[src/rtl/fetch_decode_if.sv]
// Instruction memory read bus between the fetch stage and instruction memory.
// The fetch stage is the master: it issues word-aligned read requests and
// consumes in-order read responses.
interface fetch_decode_if #(
    parameter int ADDR_W = 32
);
    logic              imem_req;
    logic [ADDR_W-1:0] imem_addr;
    logic              imem_rvalid;
    logic [31:0]       imem_rdata;

    modport master (
        output imem_req,
        output imem_addr,
        input  imem_rvalid,
        input  imem_rdata
    );

    modport slave (
        input  imem_req,
        input  imem_addr,
        output imem_rvalid,
        output imem_rdata
    );
endinterface

[src/rtl/fetch_decode.sv]
// Instruction fetch and decode stage. Prefetches up to DEPTH words into an
// in-order buffer, moves the head word into the instruction register on
// load_ir, and presents registered decode fields to the controller.
// load_pc/clear_pc redirect fetch and discard responses already in flight.
module fetch_decode #(
    parameter int                ADDR_W   = 32,
    parameter logic [ADDR_W-1:0] RESET_PC = '0,
    parameter int                DEPTH    = 2
) (
    input  logic              clk,
    input  logic              rst,
    fetch_decode_if.master    imem,
    input  logic              load_ir,
    input  logic              load_pc,
    input  logic              clear_pc,
    input  logic [ADDR_W-1:0] pc_in,
    output logic              ir_valid,
    output logic [ADDR_W-1:0] ir_pc,
    output logic              buf_empty,
    output logic [6:0]        opcode,
    output logic [3:0]        cond,
    output logic [3:0]        rn,
    output logic [3:0]        rd,
    output logic [3:0]        rs,
    output logic [3:0]        rm,
    output logic [11:0]       imm12,
    output logic [4:0]        imm5,
    output logic [1:0]        shift_type
);

    localparam int                PTR_W     = (DEPTH > 1) ? $clog2(DEPTH) : 1;
    localparam int                CNT_W     = $clog2(DEPTH + 1);
    localparam logic [PTR_W-1:0]  LAST_PTR  = PTR_W'(DEPTH - 1);
    localparam logic [CNT_W:0]    DEPTH_OCC = (CNT_W + 1)'(DEPTH);
    localparam logic [31:0]       NOP_WORD  = 32'hE320F000;
    localparam logic [31:0]       HLT_WORD  = 32'hE1000070;
    localparam logic [6:0]        OP_NOP    = 7'b1000000;
    localparam logic [6:0]        OP_HLT    = 7'b1000001;
    localparam logic [6:0]        OP_UNDEF  = 7'b1111111;

    logic [ADDR_W-1:0] fetch_pc_q, fetch_pc_d;
    logic [31:0]       buf_data_q [DEPTH];
    logic [31:0]       buf_data_d [DEPTH];
    logic [ADDR_W-1:0] buf_pc_q   [DEPTH];
    logic [ADDR_W-1:0] buf_pc_d   [DEPTH];
    logic [PTR_W-1:0]  rd_ptr_q, rd_ptr_d;
    logic [PTR_W-1:0]  wr_ptr_q, wr_ptr_d;
    logic [CNT_W-1:0]  count_q, count_d;
    logic [CNT_W-1:0]  outstanding_q, outstanding_d;
    logic [CNT_W-1:0]  drop_q, drop_d;
    logic [31:0]       ir_q, ir_d;
    logic [ADDR_W-1:0] ir_pc_q, ir_pc_d;
    logic              ir_valid_q, ir_valid_d;
    logic [6:0]        opcode_q, opcode_d;

    logic              flush;
    logic [CNT_W:0]    occupancy;
    logic              issue;
    logic              rsp;
    logic              rsp_live;
    logic [ADDR_W-1:0] resp_pc;
    logic [ADDR_W-1:0] target_pc;
    logic              do_pop;
    logic              do_bypass;
    logic              do_push;

    function automatic logic [PTR_W-1:0] next_ptr(input logic [PTR_W-1:0] p);
        return (p == LAST_PTR) ? '0 : p + 1'b1;
    endfunction

    // The specific NOP/HLT encodings are checked first; otherwise only the
    // listed data-processing operations are defined.
    function automatic logic [6:0] decode_op(input logic [31:0] word);
        logic [6:0] op;
        logic       dp;
        logic [2:0] alu;
        logic       uses_rn;
        dp      = 1'b1;
        alu     = 3'b000;
        uses_rn = 1'b1;
        case (word[24:21])
            4'b0100: alu = 3'b000;
            4'b0010: alu = 3'b001;
            4'b1010: alu = 3'b010;
            4'b0000: alu = 3'b011;
            4'b1100: alu = 3'b100;
            4'b0001: alu = 3'b101;
            4'b1101: begin
                alu     = 3'b000;
                uses_rn = 1'b0;
            end
            default: dp = 1'b0;
        endcase
        if (word == NOP_WORD) begin
            op = OP_NOP;
        end else if (word == HLT_WORD) begin
            op = OP_HLT;
        end else if (dp && (word[27:26] == 2'b00)) begin
            op = {1'b0, (!word[25] && word[4]), !word[25], uses_rn, alu};
        end else begin
            op = OP_UNDEF;
        end
        return op;
    endfunction

    // A response only counts while a request is outstanding, so stray data
    // from before a reset cannot corrupt the counters. The oldest live request
    // sits 4*outstanding bytes behind the fetch PC because issue is sequential.
    always_comb begin
        flush     = load_pc || clear_pc;
        occupancy = {1'b0, count_q} + {1'b0, outstanding_q};
        issue     = !rst && !flush && (occupancy < DEPTH_OCC);
        rsp       = imem.imem_rvalid && (outstanding_q != '0);
        rsp_live  = rsp && (drop_q == '0);
        resp_pc   = fetch_pc_q - ADDR_W'({outstanding_q, 2'b00});
        target_pc = pc_in & ~ADDR_W'(3);
        do_pop    = load_ir && !flush && (count_q != '0);
        do_bypass = load_ir && !flush && (count_q == '0) && rsp_live;
        do_push   = rsp_live && !flush && !do_bypass;
    end

    // Next-state for fetch PC, request accounting, prefetch buffer and IR.
    always_comb begin
        fetch_pc_d    = fetch_pc_q;
        buf_data_d    = buf_data_q;
        buf_pc_d      = buf_pc_q;
        rd_ptr_d      = rd_ptr_q;
        wr_ptr_d      = wr_ptr_q;
        count_d       = count_q;
        outstanding_d = outstanding_q;
        drop_d        = drop_q;
        ir_d          = ir_q;
        ir_pc_d       = ir_pc_q;
        ir_valid_d    = ir_valid_q;
        opcode_d      = opcode_q;

        if (issue) begin
            fetch_pc_d = fetch_pc_q + ADDR_W'(4);
        end
        if (issue && !rsp) begin
            outstanding_d = outstanding_q + 1'b1;
        end else if (!issue && rsp) begin
            outstanding_d = outstanding_q - 1'b1;
        end

        if (flush) begin
            fetch_pc_d = clear_pc ? RESET_PC : target_pc;
            rd_ptr_d   = '0;
            wr_ptr_d   = '0;
            count_d    = '0;
            drop_d     = rsp ? (outstanding_q - 1'b1) : outstanding_q;
        end else begin
            if (rsp && (drop_q != '0)) begin
                drop_d = drop_q - 1'b1;
            end
            if (do_pop) begin
                ir_d       = buf_data_q[rd_ptr_q];
                ir_pc_d    = buf_pc_q[rd_ptr_q];
                ir_valid_d = 1'b1;
                opcode_d   = decode_op(buf_data_q[rd_ptr_q]);
                rd_ptr_d   = next_ptr(rd_ptr_q);
            end else if (do_bypass) begin
                ir_d       = imem.imem_rdata;
                ir_pc_d    = resp_pc;
                ir_valid_d = 1'b1;
                opcode_d   = decode_op(imem.imem_rdata);
            end
            if (do_push) begin
                buf_data_d[wr_ptr_q] = imem.imem_rdata;
                buf_pc_d[wr_ptr_q]   = resp_pc;
                wr_ptr_d             = next_ptr(wr_ptr_q);
            end
            if (do_push && !do_pop) begin
                count_d = count_q + 1'b1;
            end else if (!do_push && do_pop) begin
                count_d = count_q - 1'b1;
            end
        end
    end

    // State registers; reset leaves the IR decoding as NOP.
    always_ff @(posedge clk or posedge rst) begin
        if (rst) begin
            fetch_pc_q    <= RESET_PC;
            for (int i = 0; i < DEPTH; i++) begin
                buf_data_q[i] <= '0;
                buf_pc_q[i]   <= '0;
            end
            rd_ptr_q      <= '0;
            wr_ptr_q      <= '0;
            count_q       <= '0;
            outstanding_q <= '0;
            drop_q        <= '0;
            ir_q          <= '0;
            ir_pc_q       <= '0;
            ir_valid_q    <= 1'b0;
            opcode_q      <= OP_NOP;
        end else begin
            fetch_pc_q    <= fetch_pc_d;
            buf_data_q    <= buf_data_d;
            buf_pc_q      <= buf_pc_d;
            rd_ptr_q      <= rd_ptr_d;
            wr_ptr_q      <= wr_ptr_d;
            count_q       <= count_d;
            outstanding_q <= outstanding_d;
            drop_q        <= drop_d;
            ir_q          <= ir_d;
            ir_pc_q       <= ir_pc_d;
            ir_valid_q    <= ir_valid_d;
            opcode_q      <= opcode_d;
        end
    end

    assign imem.imem_req  = issue;
    assign imem.imem_addr = fetch_pc_q;
    assign buf_empty      = (count_q == '0) && !rsp_live;
    assign ir_valid       = ir_valid_q;
    assign ir_pc          = ir_pc_q;
    assign opcode         = opcode_q;
    assign cond           = ir_q[31:28];
    assign rn             = ir_q[19:16];
    assign rd             = ir_q[15:12];
    assign rs             = ir_q[11:8];
    assign rm             = ir_q[3:0];
    assign imm12          = ir_q[11:0];
    assign imm5           = ir_q[11:7];
    assign shift_type     = ir_q[6:5];

endmodule

[src/flat_wrapper.sv]
// flat-port wrapper written by rule: the top's interface ports become plain ports
module fetch_decode_flat 
#(
    parameter int                ADDR_W   = 32,
    parameter logic [ADDR_W-1:0] RESET_PC = '0,
    parameter int                DEPTH    = 2
)
  (clk, rst, load_ir, load_pc, clear_pc, pc_in, ir_valid, ir_pc, buf_empty, opcode, cond, rn, rd, rs, rm, imm12, imm5, shift_type, imem_imem_req, imem_imem_addr, imem_imem_rvalid, imem_imem_rdata);
  fetch_decode_if #(.ADDR_W(ADDR_W)) imem_i ();
  input  logic clk;
  input  logic rst;
  input  logic load_ir;
  input  logic load_pc;
  input  logic clear_pc;
  input  logic [ADDR_W-1:0] pc_in;
  output logic ir_valid;
  output logic [ADDR_W-1:0] ir_pc;
  output logic buf_empty;
  output logic [6:0] opcode;
  output logic [3:0] cond;
  output logic [3:0] rn;
  output logic [3:0] rd;
  output logic [3:0] rs;
  output logic [3:0] rm;
  output logic [11:0] imm12;
  output logic [4:0] imm5;
  output logic [1:0] shift_type;
  output wire logic [$bits(imem_i.imem_req)-1:0] imem_imem_req;
  output wire logic [$bits(imem_i.imem_addr)-1:0] imem_imem_addr;
  input wire logic [$bits(imem_i.imem_rvalid)-1:0] imem_imem_rvalid;
  input wire logic [$bits(imem_i.imem_rdata)-1:0] imem_imem_rdata;
  assign imem_imem_req = imem_i.imem_req;
  assign imem_imem_addr = imem_i.imem_addr;
  assign imem_i.imem_rvalid = imem_imem_rvalid;
  assign imem_i.imem_rdata = imem_imem_rdata;
  fetch_decode #(.ADDR_W(ADDR_W), .RESET_PC(RESET_PC), .DEPTH(DEPTH)) u_core (.clk(clk), .rst(rst), .imem(imem_i), .load_ir(load_ir), .load_pc(load_pc), .clear_pc(clear_pc), .pc_in(pc_in), .ir_valid(ir_valid), .ir_pc(ir_pc), .buf_empty(buf_empty), .opcode(opcode), .cond(cond), .rn(rn), .rd(rd), .rs(rs), .rm(rm), .imm12(imm12), .imm5(imm5), .shift_type(shift_type));
endmodule
[config.mk]
export PLATFORM = asap7
export DESIGN_NAME = fetch_decode_flat
export DESIGN_NICKNAME = d
export VERILOG_FILES = /design/src/rtl/fetch_decode_if.sv /design/src/rtl/fetch_decode.sv /design/src/flat_wrapper.sv
export SDC_FILE = /design/constraint.sdc
export NUM_CORES = 1
export LEC_CHECK = 0
export BUFFER_PORTS_ARGS = -buffer_cell BUFx4_ASAP7_75t_R
export CAP_MARGIN = 10
export CORE_MARGIN = 2
export CORE_UTILIZATION = 50
export CORNER = BC
export DETAILED_ROUTE_END_ITERATION = 16
export PLACE_DENSITY = 0.83
export SLEW_MARGIN = 10
export SYNTH_ARGS = -nofsm -noshare
export SYNTH_HDL_FRONTEND = slang
export SYNTH_SLANG_ARGS = --single-unit
[constraint.sdc]
# times in ps, capacitances in fF
create_clock -name clk -period 920 [get_ports clk]
set_clock_uncertainty 20 [all_clocks]
set_input_delay 92 -clock clk [delete_from_list [all_inputs] [get_ports clk]]
set_output_delay 92 -clock clk [all_outputs]
set_load 1 [all_outputs]
# After elaboration in Yosys (flattened, before gate mapping)
# Cells that the tools add are included.
[word_totals]
word_cells = 151
reg_bits = 240
[classes]
n_eq_ne = 16
muxes = 52
order_cmp = 4
n_reduce_logical = 52
addsub = 10
n_bitwise = 3
[ops]
columns = ["operator", "count"]
rows = [
  ["32-bit 2-to-1 mux", 14],
  ["64-bit bitwise mux", 2],
  ["32-bit == test, second input constant", 4],
  ["7-bit 2-to-1 mux", 8],
  ["32-bit by 3-bit adder with 32-bit output, second input constant", 1],
  ["32-bit demux with 1-bit select", 1],
  ["32-bit by 4-bit subtractor with 32-bit output", 1],
  ["3-bit case mux with 5 select lines", 2],
  ["4-bit == test, second input constant", 6],
  ["1-bit logical AND", 21],
  ["2-bit nonzero test", 9],
  ["1-bit 2-to-1 mux", 17],
  ["2-bit 2-to-1 mux", 8],
  ["7-bit OR reduction", 2],
  ["1-bit zero test", 10],
  ["4-bit by 1-bit == test with 1-bit output, second input constant", 2],
  ["4-bit by 2-bit == test with 1-bit output, second input constant", 2],
  ["4-bit by 3-bit == test with 1-bit output, second input constant", 2],
  ["2-bit zero test", 4],
  ["4-bit zero test", 2],
  ["2-bit by 1-bit subtractor with 2-bit output, second input constant", 3],
  ["2-bit by 1-bit adder with 2-bit output, second input constant", 2],
  ["2-bit greater-or-equal comparator, second input constant", 2],
  ["1-bit NOT with 2-bit output", 2],
  ["8 further kinds", 10],
]

# Logic depth before layout (Yosys ltp)
# Gate-level depths: netlist (run 1).
[depth]
depth_word = 14
mapped_depth = 12

# Worst setup path before layout (run 1)
# Ideal clock, no wire load.
[synth_path]
path_type = "input to output"
startpoint = "input rst"
endpoint = "output imem_imem_req"
path_slack_ps = 60.4
arrival_time_ps = 747.6
n_path_buf = 0
path_stages = 5
cell_sequence = "INVx1 -> OA211x2 -> NAND2x1 -> OR2x2 -> INVx1"
[synth_between]
elab_chain_cells = 3
[synth_lines]
columns = ["element", "line_no", "rtl"]
rows = [
  ["start, declared", "flat_wrapper.sv:11", "input logic rst;"],
  ["1-bit zero test", "fetch_decode.sv:112", "issue = !rst && !flush && (occupancy < DEPTH_OCC);"],
  ["1-bit logical AND (2 in a row)", "fetch_decode.sv:112", ""],
  ["end, declared", "flat_wrapper.sv:28", "output wire logic [$bits(imem_i.imem_req)-1:0] imem_imem_req;"],
]
# Every way passes these cells.

# Worst setup path in the final report (run 1)
[layout_path]
startpoint = "register u_core.rd_ptr_q"
endpoint = "register u_core.opcode_q[4], in the netlist u_core.opcode[4]"
[layout_between]
elab_chain_cells = 14
word_cells_on_any_way = 24
classes_between = "eq/ne (8); mux (10); bitwise (1); reduce/logical (5)"
[layout_lines]
columns = ["element", "line_no", "rtl"]
rows = [
  ["start, declared", "fetch_decode.sv:46", "logic [PTR_W-1:0] rd_ptr_q, rd_ptr_d;"],
  ["start signal, assigned", "fetch_decode.sv:202", "rd_ptr_q <= rd_ptr_d;"],
  ["1-bit NOT with 2-bit output (not written as such) (*)", "fetch_decode.sv:160", "opcode_d = decode_op(buf_data_q[rd_ptr_q]);"],
  ["32-bit 2-to-1 mux (not written as such) (*) (3 in a row)", "fetch_decode.sv:160", ""],
  ["4-bit by 3-bit == test with 1-bit output, or another cell as far along", "fetch_decode.sv:81", "case (word[24:21])"],
  ["7-bit OR reduction (no source line)", "n/a", ""],
  ["1-bit 2-to-1 mux", "fetch_decode.sv:81", ""],
  ["1-bit 2-to-1 mux", "fetch_decode.sv:156", "if (do_pop) begin"],
  ["1-bit 2-to-1 mux", "fetch_decode.sv:146", "if (flush) begin"],
  ["1-bit logical AND", "fetch_decode.sv:98", "end else if (dp && (word[27:26] == 2'b00)) begin"],
  ["7-bit 2-to-1 mux", "fetch_decode.sv:98", ""],
  ["7-bit 2-to-1 mux", "fetch_decode.sv:96", "end else if (word == HLT_WORD) begin"],
  ["7-bit 2-to-1 mux (*)", "fetch_decode.sv:94", "if (word == NOP_WORD) begin"],
  ["7-bit 2-to-1 mux (*)", "fetch_decode.sv:156", ""],
  ["end signal, assigned", "fetch_decode.sv:210", "opcode_q <= opcode_d;"],
  ["end, declared", "fetch_decode.sv:54", "logic [6:0] opcode_q, opcode_d;"],
]
# Mark *: on every way between the ends. The rest lies on a longest branch, timed or not. The select of a mux whose other input is x is not followed.
# A chain may end at the register's enable or synchronous reset.

==> impl_results.md, run 1 <==
- Status: finished, final reports clean
- Clk Latency, worst-skew pair: between 70 and 80 ps
- Syn Std Cell Area: 190 um2
- Hold Buf Count CTS: 0
- Slew margin rel.: between 10% and 20%
- Num CTS Buffers: 27
- Req. time, crit path: about 960 ps
- Syn Inst Count: 1409
- Most frequent cell after synthesis: DFFASRHQNx1
- R2R cell count: 7
- First drt pass iteration count: 4
- Period Utilization, post-route: 50.2%
- Static Leak: 125 nW
- Vias in the first global route: 12800
- Setup Buffers After CTS: 0
- Worst Setup EP: u_core.opcode[4]
- DRT M2 WL: 1510 um
- Setup slack, reg-to-reg: 458 ps
- Max Freq: 2170 MHz
- Worst R2R End: u_core.opcode[4]
- Routed vias: 14300
- Die area: 553 um2
- Worst-path clk slew: 12 ps
- GP Congestion: between 0.5 and 0.6
- Yosys reg bits: 224
- Clock buffer depth: 3
- Post-synth top area share: 44.6%
- Setup tns final: 0 ps
- Post-Syn Area per Cell: 0.135 um2
- Async set or reset register ratio after synthesis: between 90% and 100%
- Crit Path Category: flip-flop to flip-flop
- Placed insts: ~1800
- DRT iter0 DRCs: ~400
- Crit path DAT: 497 ps
- Yosys warns: 1
- Tightest Pin Transition: approximately 280 ps
- Routed wire length: 4470 um
- Yosys cell types: 34
- Power per cell area: 6050 mW/mm2
- Crit path from: u_core.rd_ptr_q
- Overall routing resource usage: 9.40%
- Routed wl M3: 2190 um
- First-pass GRT wire length: 6920 um
- CTS tree: done
- Final ANT Viol Nets: 0
- Cts repair resizes: 0
- Setup violators final: 0
- RSZ-0062 raised after global routing: no
- CP Launch Type: flip-flop
- Max-cap viol count: 0
- # fillers: 1863
- Root Driver: BUFx4
- Die Span Y: 23.5 um
- Leading post-synthesis cells by cell area: DFFASRHQNx1 45%, AO21x1 7.7%, NAND2x1 7.3%, OA21x2 7.1%, BUFx2 4.4%
- Main synth FF type: DFFASRHQNx1
- # IOs: 183
- Sequential cell area fraction in the yosys report: 44.6%
- Row count: 71
- Die X-Extent: 23.5 um
- Final min period: 462 ps
- CP Capture Type: flip-flop
- Dominant cell type by area after synthesis: DFFASRHQNx1
- M4 Wirelength: between 600 and 700 um
- Diode count: 0
- Share of post-route cells with drive strength above 1: 32.2%
- DRC viols: 0
- Maximum VDD drop: 1.86 mV
- Area Growth Syn to Fin: 16.2%
- Clk sinks: ~220
- H-tree depth: 1
- Synth top cells by count: 224 x DFFASRHQNx1, 167 x AO21x1, 165 x INVx1, 158 x NAND2x1, 133 x OA21x2
- Final-report hold violation count: 0
- Reg2Reg Launch Point: u_core.rd_ptr_q
- Net count, final: 1797
- Largest net degree at the start of global routing: about 140
- Crit path max fanout: 57
- Routed len/inst: 2.37 um
- Initial core utilization: 51.1%
- Slew Viols, Final: 0
- Worst hold path class: input port to flip-flop
- IO buf count: around 180
- GRT Residual Overflow: 0
- Core area: 373 um2
- Vias per cell: 7.56
- Hpwl dp: 3110 um
- Post-route insts no fill: 1888
- Depth of the worst hold-timing path: 2
- Hold WS: ~13 ps
==> cells in the final DEF (no fill, tap or decap), types with 32 or more instances in the layout <==
cell type	netlist	layout
DFFASRHQNx1	224	224
OR3x1	34	33
XNOR2x2	32	32
AO21x1	167	166
OR2x2	37	37
OA21x2	133	133
INVx1	165	163
NAND2x1	158	158
AND2x2	57	57
NOR2x1	51	51
BUFx4	0	179
TIEHIx1	1	224
OA211x2	60	60
==> worst max-delay path, stage by stage (launching register included) <==
cell and delay [ps]:
DFFASRHQNx1 122, INVx2 123, AO21x1 52, OA211x2 35, AND4x1 14, AO21x1 24
AO21x1 24, AOI22x1 12
==> layout make-up <==
class,instances,area (um2),area share [%]
clock buffers,46,6.98,3.16
clock inverters,3,0.233,0.105
inverters,165,7.26,3.28
multi-input cells,896,88.9,40.2
flip-flops and latches,224,84.9,38.4
well taps,142,4.14,1.87
tie cells,228,9.97,4.51
repair buffers,184,18.7,8.47
==> where the power goes <==
part	total (W)	internal (W)	switching (W)
clock network	0.000325	0.000192	0.000133
registers	0.000548	0.000466	0.0000817
logic	0.000466	0.000279	0.000186
total	0.00134	0.000937	0.000401
==> worst min path at each step <==
stage | start | to | slack (ps)
after CTS | clear_pc | u_core.imem.imem_addr[15] | 9
after global placement | u_core.ir_valid | u_core.ir_valid | 17
after global routing | clear_pc | u_core.imem.imem_addr[15] | 8
after detailed placement | u_core.ir_valid | u_core.ir_valid | 17
final | clear_pc | u_core.imem.imem_addr[15] | 13
after floorplan | u_core.ir_valid | u_core.ir_valid | 16
==> flip-flops by register name, summed over array words and instances (netlist names) <==
signal,count
u_core.opcode,7
u_core.ir_pc,30
u_core.drop_q,2
u_core.rd_ptr_q,1
u_core.buf_pc_q,60
u_core.ir_q,24
u_core.outstanding_q,2
u_core.imem.imem_addr,30
u_core.count_q,2
u_core.ir_valid,1
u_core.wr_ptr_q,1
u_core.buf_data_q,64
==> logic make-up (layout without fill, tap and decap cells) <==
kind of cell             Yosys count  count (layout)  share of synthesized area (%)
AND/OR/NAND/NOR                  423             423                           20.0
buffers and inverters            287             398                           8.65
other                              2             228                         0.0460
adder cells (fa/ha/maj)            1               1                          0.107
flip-flops                       224             224                           44.6
XOR/XNOR                          35              35                           2.96
AO/OA/AOI/OAI                    437             437                           23.6
==> metrics by stage <==
step / utilization, % / cell area, um2 / worst slack, ps / power, W
global placement: 57.4 / 214 / 464 / 0.00101
global route: 59.3 / 221 / 446 / 0.00138
finish: 59.3 / 221 / 458 / 0.00134
floorplan: - / 200 / 60.4 / 0.000880
detailed placement: 57.4 / 214 / 461 / 0.00102
CTS: 59.3 / 221 / 464 / 0.00134
==> metal layers <==
layer	share of wire, %	vias up	global-route usage, %
M1	-	5117	-
M2	34	7841	21.7
M3	49	1193	19.2
M4	14	130	3.00
M5	3.3	0	2.03
M6	0	0	0
M7	0	-	0
Note: power is estimated with default switching activity, not from simulation.
==> inputs of run 2 (changes only) <==
--- a/config.mk
+++ b/config.mk
@@ -11,7 +11,7 @@
 export CORE_UTILIZATION = 50
 export CORNER = BC
 export DETAILED_ROUTE_END_ITERATION = 16
-export PLACE_DENSITY = 0.83
+export PLACE_DENSITY = 0.86
 export SLEW_MARGIN = 10
 export SYNTH_ARGS = -nofsm -noshare
 export SYNTH_HDL_FRONTEND = slang
==> constraint.sdc (replaced) <==
# times in ps, capacitances in fF
create_clock -name clk -period 419 [get_ports clk]
set_clock_uncertainty 20 [all_clocks]
set_input_delay 41.9 -clock clk [delete_from_list [all_inputs] [get_ports clk]]
set_output_delay 41.9 -clock clk [all_outputs]
set_load 1 [all_outputs]
==> run 2 against run 1 <==
Against the previous run:
- combinational power increased by 130%
- utilization rose by 4.5 points
- highest routed layer is now M6
- sequential power up 120%
- via count rose by 8.3%
- hold slack worse by 10 ps
- final cell count rose by 12%
- flip-flop and latch count unchanged
- clock power grew 120%
==> impl_results.md, run 2 (synthesized netlist as in run 1, its figures left out) <==
- Overall routing resource usage: 10.1% (+0.67 points)
- Max Freq: 2730 MHz (+26%)
- CP Capture Type: flip-flop
- RSZ-0062 raised after global routing: no
- Area Growth Syn to Fin: 25.0%
- Final-report hold violation count: 0 (unchanged)
- Static Leak: 139 nW (+11%)
- CP Launch Type: flip-flop
- Vias in the first global route: 14000 (+9.5%)
- Setup tns final: 0 ps (unchanged)
- Crit path max fanout: 8 (-86%)
- Root Driver: BUFx4
- Routed wl M3: 2410 um (+10%)
- Setup Buffers After CTS: 0 (unchanged)
- Core area: 373 um2 (unchanged)
- # IOs: 183 (unchanged)
- Setup violators final: 0 (unchanged)
- First-pass GRT wire length: 7480 um (+8.0%)
- Leading cell types in the layout, fill and taps excluded: 224 x DFFASRHQNx1, 224 x TIEHIx1, 215 x BUFx2
- Clock buffer depth: 3 (unchanged)
- Tightest Pin Transition: 202 ps (-73.7 ps)
- Routed len/inst: 2.29 um (-3.2%)
- Share of post-route cells with drive strength above 1: 39.7% (+7.6 points)
- M4 Wirelength: 753 um (+22%)
- Fin util: 63.8% (+4.5 points)
- Seq pwr share: 40.0% (-0.9 points)
- Pint: 0.00210 W (+120%)
- Final min period: 367 ps (-94.7 ps)
- DRT M2 WL: 1500 um (-0.40%)
- Clk Latency, worst-skew pair: 75 ps (about the same)
- CTS tree: done
- Sw frac: 30.2% (+0.24 points)
- Die area: 553 um2 (unchanged)
- First drt pass iteration count: 4 (unchanged)
- Crit path DAT: 405 ps (-92 ps)
- Final worst setup slack: 52.2 ps (-406 ps)
- Die X-Extent: 23.5 um (unchanged)
- Worst-path clk slew: 13 ps (about the same)
- Max reg flops: 64 (unchanged)
- IO buf count: 176 (unchanged)
- Routed wire length: 4820 um (+8.0%)
- Largest net degree at the start of global routing: 86 (-36%)
- Routed vias: 15500 (+8.3%)
- DRT iter0 DRCs: 407 (+1.2%)
- GRT Residual Overflow: 0 (unchanged)
- Initial core utilization: 51.1% (unchanged)
- Hold WS: 2.84 ps (-10.2 ps)
- Place WS: 56.8 ps (-404 ps)
- Worst hold path class: input port to flip-flop
- Diode count: 0 (unchanged)
- Status: finished, final reports clean
- H-tree depth: 1 (unchanged)
- Maximum VDD drop: 3.99 mV (+110%)
- Max-cap viol count: 0 (unchanged)
- Biggest register: u_core.buf_data_q
- GP Congestion: 0.563 (-1.4%)
- Clock network power share: 23.7% (-0.6 points)
- Switching Power: 0.000907 W (+130%)
- Vias per cell: 7.34 (-2.9%)
- DRC viols: 0 (unchanged)
- Num CTS Buffers: 27 (unchanged)
- Crit Path Category: flip-flop to flip-flop
- Slew margin rel.: 36.8% (+23 points)
- Comb power frac: 36.2% (+1.4 points)
- Clk sinks: 224 (unchanged)
- Req. time, crit path: 457 ps (-498 ps)
- Slew Viols, Final: 0 (unchanged)
- Final ANT Viol Nets: 0 (unchanged)
- Overall Power: 0.00300 W (+120%)
- Biggest regs: u_core.buf_data_q: 64 flops, u_core.buf_pc_q: 60 flops
- Net count, final: 2018 (+12%)
- Die Span Y: 23.5 um (unchanged)
- Hpwl dp: 3200 um (+2.6%)
- Row count: 71 (unchanged)
- Period Utilization, post-route: 87.5% (+37 points)
- Power per cell area: 12600 mW/mm2 (+110%)
## run 2: repair_timing
action,in CTS,in global routing
resized for setup,0,0
hold buffers,207,2
endpoints found under the setup margin,0,0
endpoints found under the hold margin,170,2
## run 2: layout make-up
cell class	instances	area, um2
Fill cell	1703	135
Sequential cell	224	84.9
Inverter	165	7.28
Timing Repair Buffer	405	35.5
Clock buffer	43	6.81
Clock inverter	4	0.321
Tap cell	142	4.14
Multi-Input combinational cell	896	88.9
Tie cell	228	9.97
## run 2: metrics by stage
stage / instance area [um2] / std cells
4_1_cts: 238 / 2105
3_5_place_dp: 215 / 1851
2_1_floorplan: 200 / 1635
3_3_place_gp: 215 / 1851
6_report: 238 / 2107
5_1_grt: 238 / 2107
## run 2: path summary, 6_finish.rpt
check | start | to | slack (ps) | cells past startpoint
hold reg to reg | u_core.opcode[6] | u_core.opcode[6] | 19 | 1
setup reg to reg | u_core.imem.imem_addr[2] | u_core.ir_pc[21] | 52 | 10
hold / removal | load_ir | u_core.count_q[1] | 3 | 5
min in group asynchronous | rst | u_core.ir_q[30] | 8 | 5
max in group asynchronous | rst | u_core.opcode[6] | 290 | 5
setup / recovery | u_core.imem.imem_addr[2] | u_core.ir_pc[21] | 52 | 10
## run 2: power by group through the flow
stage / clock [W] / sequential [W] / combinational, W
2_1_floorplan: 0 / 0.00119 / 0.000730
3_3_place_gp: 0 / 0.00121 / 0.00102
3_5_place_dp: 0 / 0.00122 / 0.00103
4_1_cts: 0.000714 / 0.00120 / 0.00109
5_1_grt: 0.000742 / 0.00121 / 0.00114
6_report: 0.000713 / 0.00120 / 0.00109
## run 2: critical path, stage by stage (launching register included)
cell	delay, ps
DFFASRHQNx1	55
INVx1	20
OR2x2	21
FAx1	27
AND4x1	35
AND4x1	41
AND4x1	39
AND5x1	33
XNOR2x2	26
AO21x1	15
OA21x2	16
## run 2: layer usage
layer	up-vias	global-route usage, %	share of wire (%)
M1	5559	-	-
M2	8254	22.9	31
M3	1494	21.1	50
M4	161	3.14	16
M5	2	1.92	3.1
M6	0	0	0.021
M7	-	0	0
==> inputs of run 3 (changes only) <==
--- a/config.mk
+++ b/config.mk
@@ -11,8 +11,9 @@
 export CORE_UTILIZATION = 50
 export CORNER = BC
 export DETAILED_ROUTE_END_ITERATION = 16
-export PLACE_DENSITY = 0.86
+export PLACE_DENSITY = 0.75
 export SLEW_MARGIN = 10
 export SYNTH_ARGS = -nofsm -noshare
 export SYNTH_HDL_FRONTEND = slang
 export SYNTH_SLANG_ARGS = --single-unit
+export TNS_END_PERCENT = 5
==> run 3 against run 2 <==
Against the previous run:
- total power hardly changed
- hold slack gained 2.1 ps
- sequential share of layout area hardly changed
- global-route usage is 0.18 points lower
- flip-flop and latch count did not move
- combinational power barely moved
- die area stayed put
- clock-buffer cell count rose by 4
- cell area rose by 0.13%
- register-to-register slack got worse by 19 ps
- clock power rose by 1%
- utilization is 0.086 points higher
- critical endpoint is now u_core.imem.imem_addr[30]
- largest power group unchanged
==> impl_results.md, run 3 (synthesized netlist as in run 1, its figures left out) <==
- First-pass GRT wire length: 7320 um (-2.1%)
- IO buf count: 176 (unchanged)
- Routed wl M3: 2290 um (-5.3%)
- Root Driver: BUFx4
- Slowest CP cell: DFFASRHQNx1
- Max Freq: 2600 MHz (-4.8%)
- Setup violators final: 0 (unchanged)
- Post-route insts no fill: 2110 (+0.14%)
- Routed wire length: 4680 um (-3.0%)
- Max-cap viol count: 0 (unchanged)
- # fillers: 1934 (+14%)
- CTS tree: done
- Core area: 373 um2 (unchanged)
- Num CTS Buffers: 27 (unchanged)
- M4 Wirelength: 607 um (-19%)
- DRT M2 WL: 1670 um (+11%)
- Top cell by count, worst path: OR4x1
- Req. time, crit path: 458 ps (about the same)
- Placed insts: 1852 (+0.054%)
- Diode count: 0 (unchanged)
- Fin util: 63.9% (+0.086 points)
- Die area: 553 um2 (unchanged)
- Clk Latency, worst-skew pair: 75 ps (about the same)
- Biggest regs: u_core.buf_data_q: 64 flops, u_core.buf_pc_q: 60 flops
- Biggest register: u_core.buf_data_q
- GRT Residual Overflow: 0 (unchanged)
- DRT iter0 DRCs: 438 (+7.6%)
- Crit path DAT: 424 ps (+19 ps)
- Final worst setup slack: 33.7 ps (-18.5 ps)
- Place WS: 57.6 ps (+0.739 ps)
- Die X-Extent: 23.5 um (unchanged)
- Area Growth Syn to Fin: 25.1%
- Crit path buf inv count: 1 (unchanged)
- Setup Buffers After CTS: 0 (unchanged)
- Period Utilization, post-route: 92.0% (+4.4 points)
- GP Congestion: 0.572 (+1.6%)
- Final-report hold violation count: 0 (unchanged)
- Overall routing resource usage: 9.90% (-0.18 points)
- Net count, final: 2019 (+0.050%)
- DRC viols: 0 (unchanged)
- Largest net degree at the start of global routing: 137 (+59%)
- Vias in the first global route: 13600 (-2.7%)
- Clock buffer depth: 3 (unchanged)
- Reg area: 84.9 um2 (unchanged)
- Max reg flops: 64 (unchanged)
- CP Capture Type: flip-flop
- Slew Viols, Final: 0 (unchanged)
- H-tree depth: 1 (unchanged)
- Initial core utilization: 51.1% (unchanged)
- Critical Path Max Stage Delay: 60 ps (+5 ps)
- Crit path max fanout: 9 (+1)
- Vias per cell: 7.28 (-0.81%)
- Maximum VDD drop: 3.94 mV (-1.4%)
- Multi-input gate area: 88.9 um2 (unchanged)
- Leading cell types in the layout, fill and taps excluded: 224 x DFFASRHQNx1, 224 x TIEHIx1, 219 x BUFx2
- Status: finished, final reports clean
- Static Leak: 139 nW (+0.23%)
- Final min period: 385 ps (+18.5 ps)
- Slew margin rel.: 0.996% (-36 points)
- Routed len/inst: 2.22 um (-3.1%)
- Worst path top cell family by delay: simple AND/OR/NAND/NOR gates
- Die Span Y: 23.5 um (unchanged)
- Hpwl dp: 3190 um (about the same)
- Row count: 71 (unchanged)
- Crit Path Category: flip-flop to flip-flop
- CP Launch Type: flip-flop
- Critical path cell sequence: OR5x1 > OR4x1 > OR4x1 > OR5x1 > OR4x1 > AOI22x1 > AO21x1 > BUFx2
- Tightest Pin Transition: 317 ps (+115 ps)
- Clk sinks: 224 (unchanged)
- Power per cell area: 12600 mW/mm2 (about the same)
- Worst hold path class: input port to flip-flop
- Setup tns final: 0 ps (unchanged)
- Final ANT Viol Nets: 0 (unchanged)
- Routed vias: 15400 (-0.67%)
- Hold WS: 4.91 ps (+2.07 ps)
- First drt pass iteration count: 5 (+1)
- Worst-path clk slew: 13 ps (about the same)
- # IOs: 183 (unchanged)
- Share of post-route cells with drive strength above 1: 39.8% (+0.092 points)
- RSZ-0062 raised after global routing: no
## run 3: cell types whose count changed in the layout (fill, tap and decap cells not counted)
cell / delta
BUFx2: +4
BUFx6f: +2
INVx4: -2
BUFx3: -1
## run 3: layout make-up
class,instances,area share (%)
inverter,165,3.06
multi-input combinational,896,37.3
sequential,224,35.7
clock inverter,2,0.0612
clock buffer,47,2.98
timing repair buffer,406,15.0
tie,228,4.19
tap,142,1.74
## run 3: power by group
group	switching, W	internal (W)	total, W
clock network	0.000298	0.000425	0.000723
registers	0.000175	0.00102	0.00120
logic	0.000428	0.000656	0.00108
total	0.000900	0.00211	0.00301
## run 3: metal layers
| metal | share of wire, % | GRT usage (%) | vias to the layer above |
|---|---|---|---|
| M1 | - | - | 5561 |
| M2 | 36 | 23.2 | 8516 |
| M3 | 49 | 20.3 | 1158 |
| M4 | 13 | 3.08 | 131 |
| M5 | 2.4 | 1.70 | 0 |
| M6 | 0 | 0 | 0 |
| M7 | 0 | 0 | - |
## run 3: worst paths after layout
path                                           from                         to  slack (ps)  depth (start not counted)
max                        u_core.imem.imem_addr[5]  u_core.imem.imem_addr[30]          34                          8
min                             imem_imem_rdata[30]      u_core.buf_data_q[62]           5                          5
min reg2reg                         u_core.ir_valid            u_core.ir_valid          18                          1
min in group asynchronous                       rst            u_core.ir_pc[5]          15                          7
max in group asynchronous                       rst           u_core.ir_pc[23]         169                          8
max reg2reg                u_core.imem.imem_addr[5]  u_core.imem.imem_addr[30]          34                          8
## run 3: worst reg2reg max path, delay by kind of cell (launching register included)
kind	cells	stage delay, ps
AND/OR/NAND/NOR	5	248
flip-flops	1	60
AO/OA/AOI/OAI	2	28
buffers and inverters	1	13
## run 3: what timing repair did
item                      in CTS  in global routing
hold endpoints to repair     216                  6
hold buffers                 204                  5
gates resized for setup        0                  0
## run 3: through the flow
step / area (um2) / total power (W)
finish: 238 / 0.00301
global route: 238 / 0.00310
CTS: 238 / 0.00301
detailed placement: 216 / 0.00224
global placement: 216 / 0.00223
floorplan: 200 / 0.00192
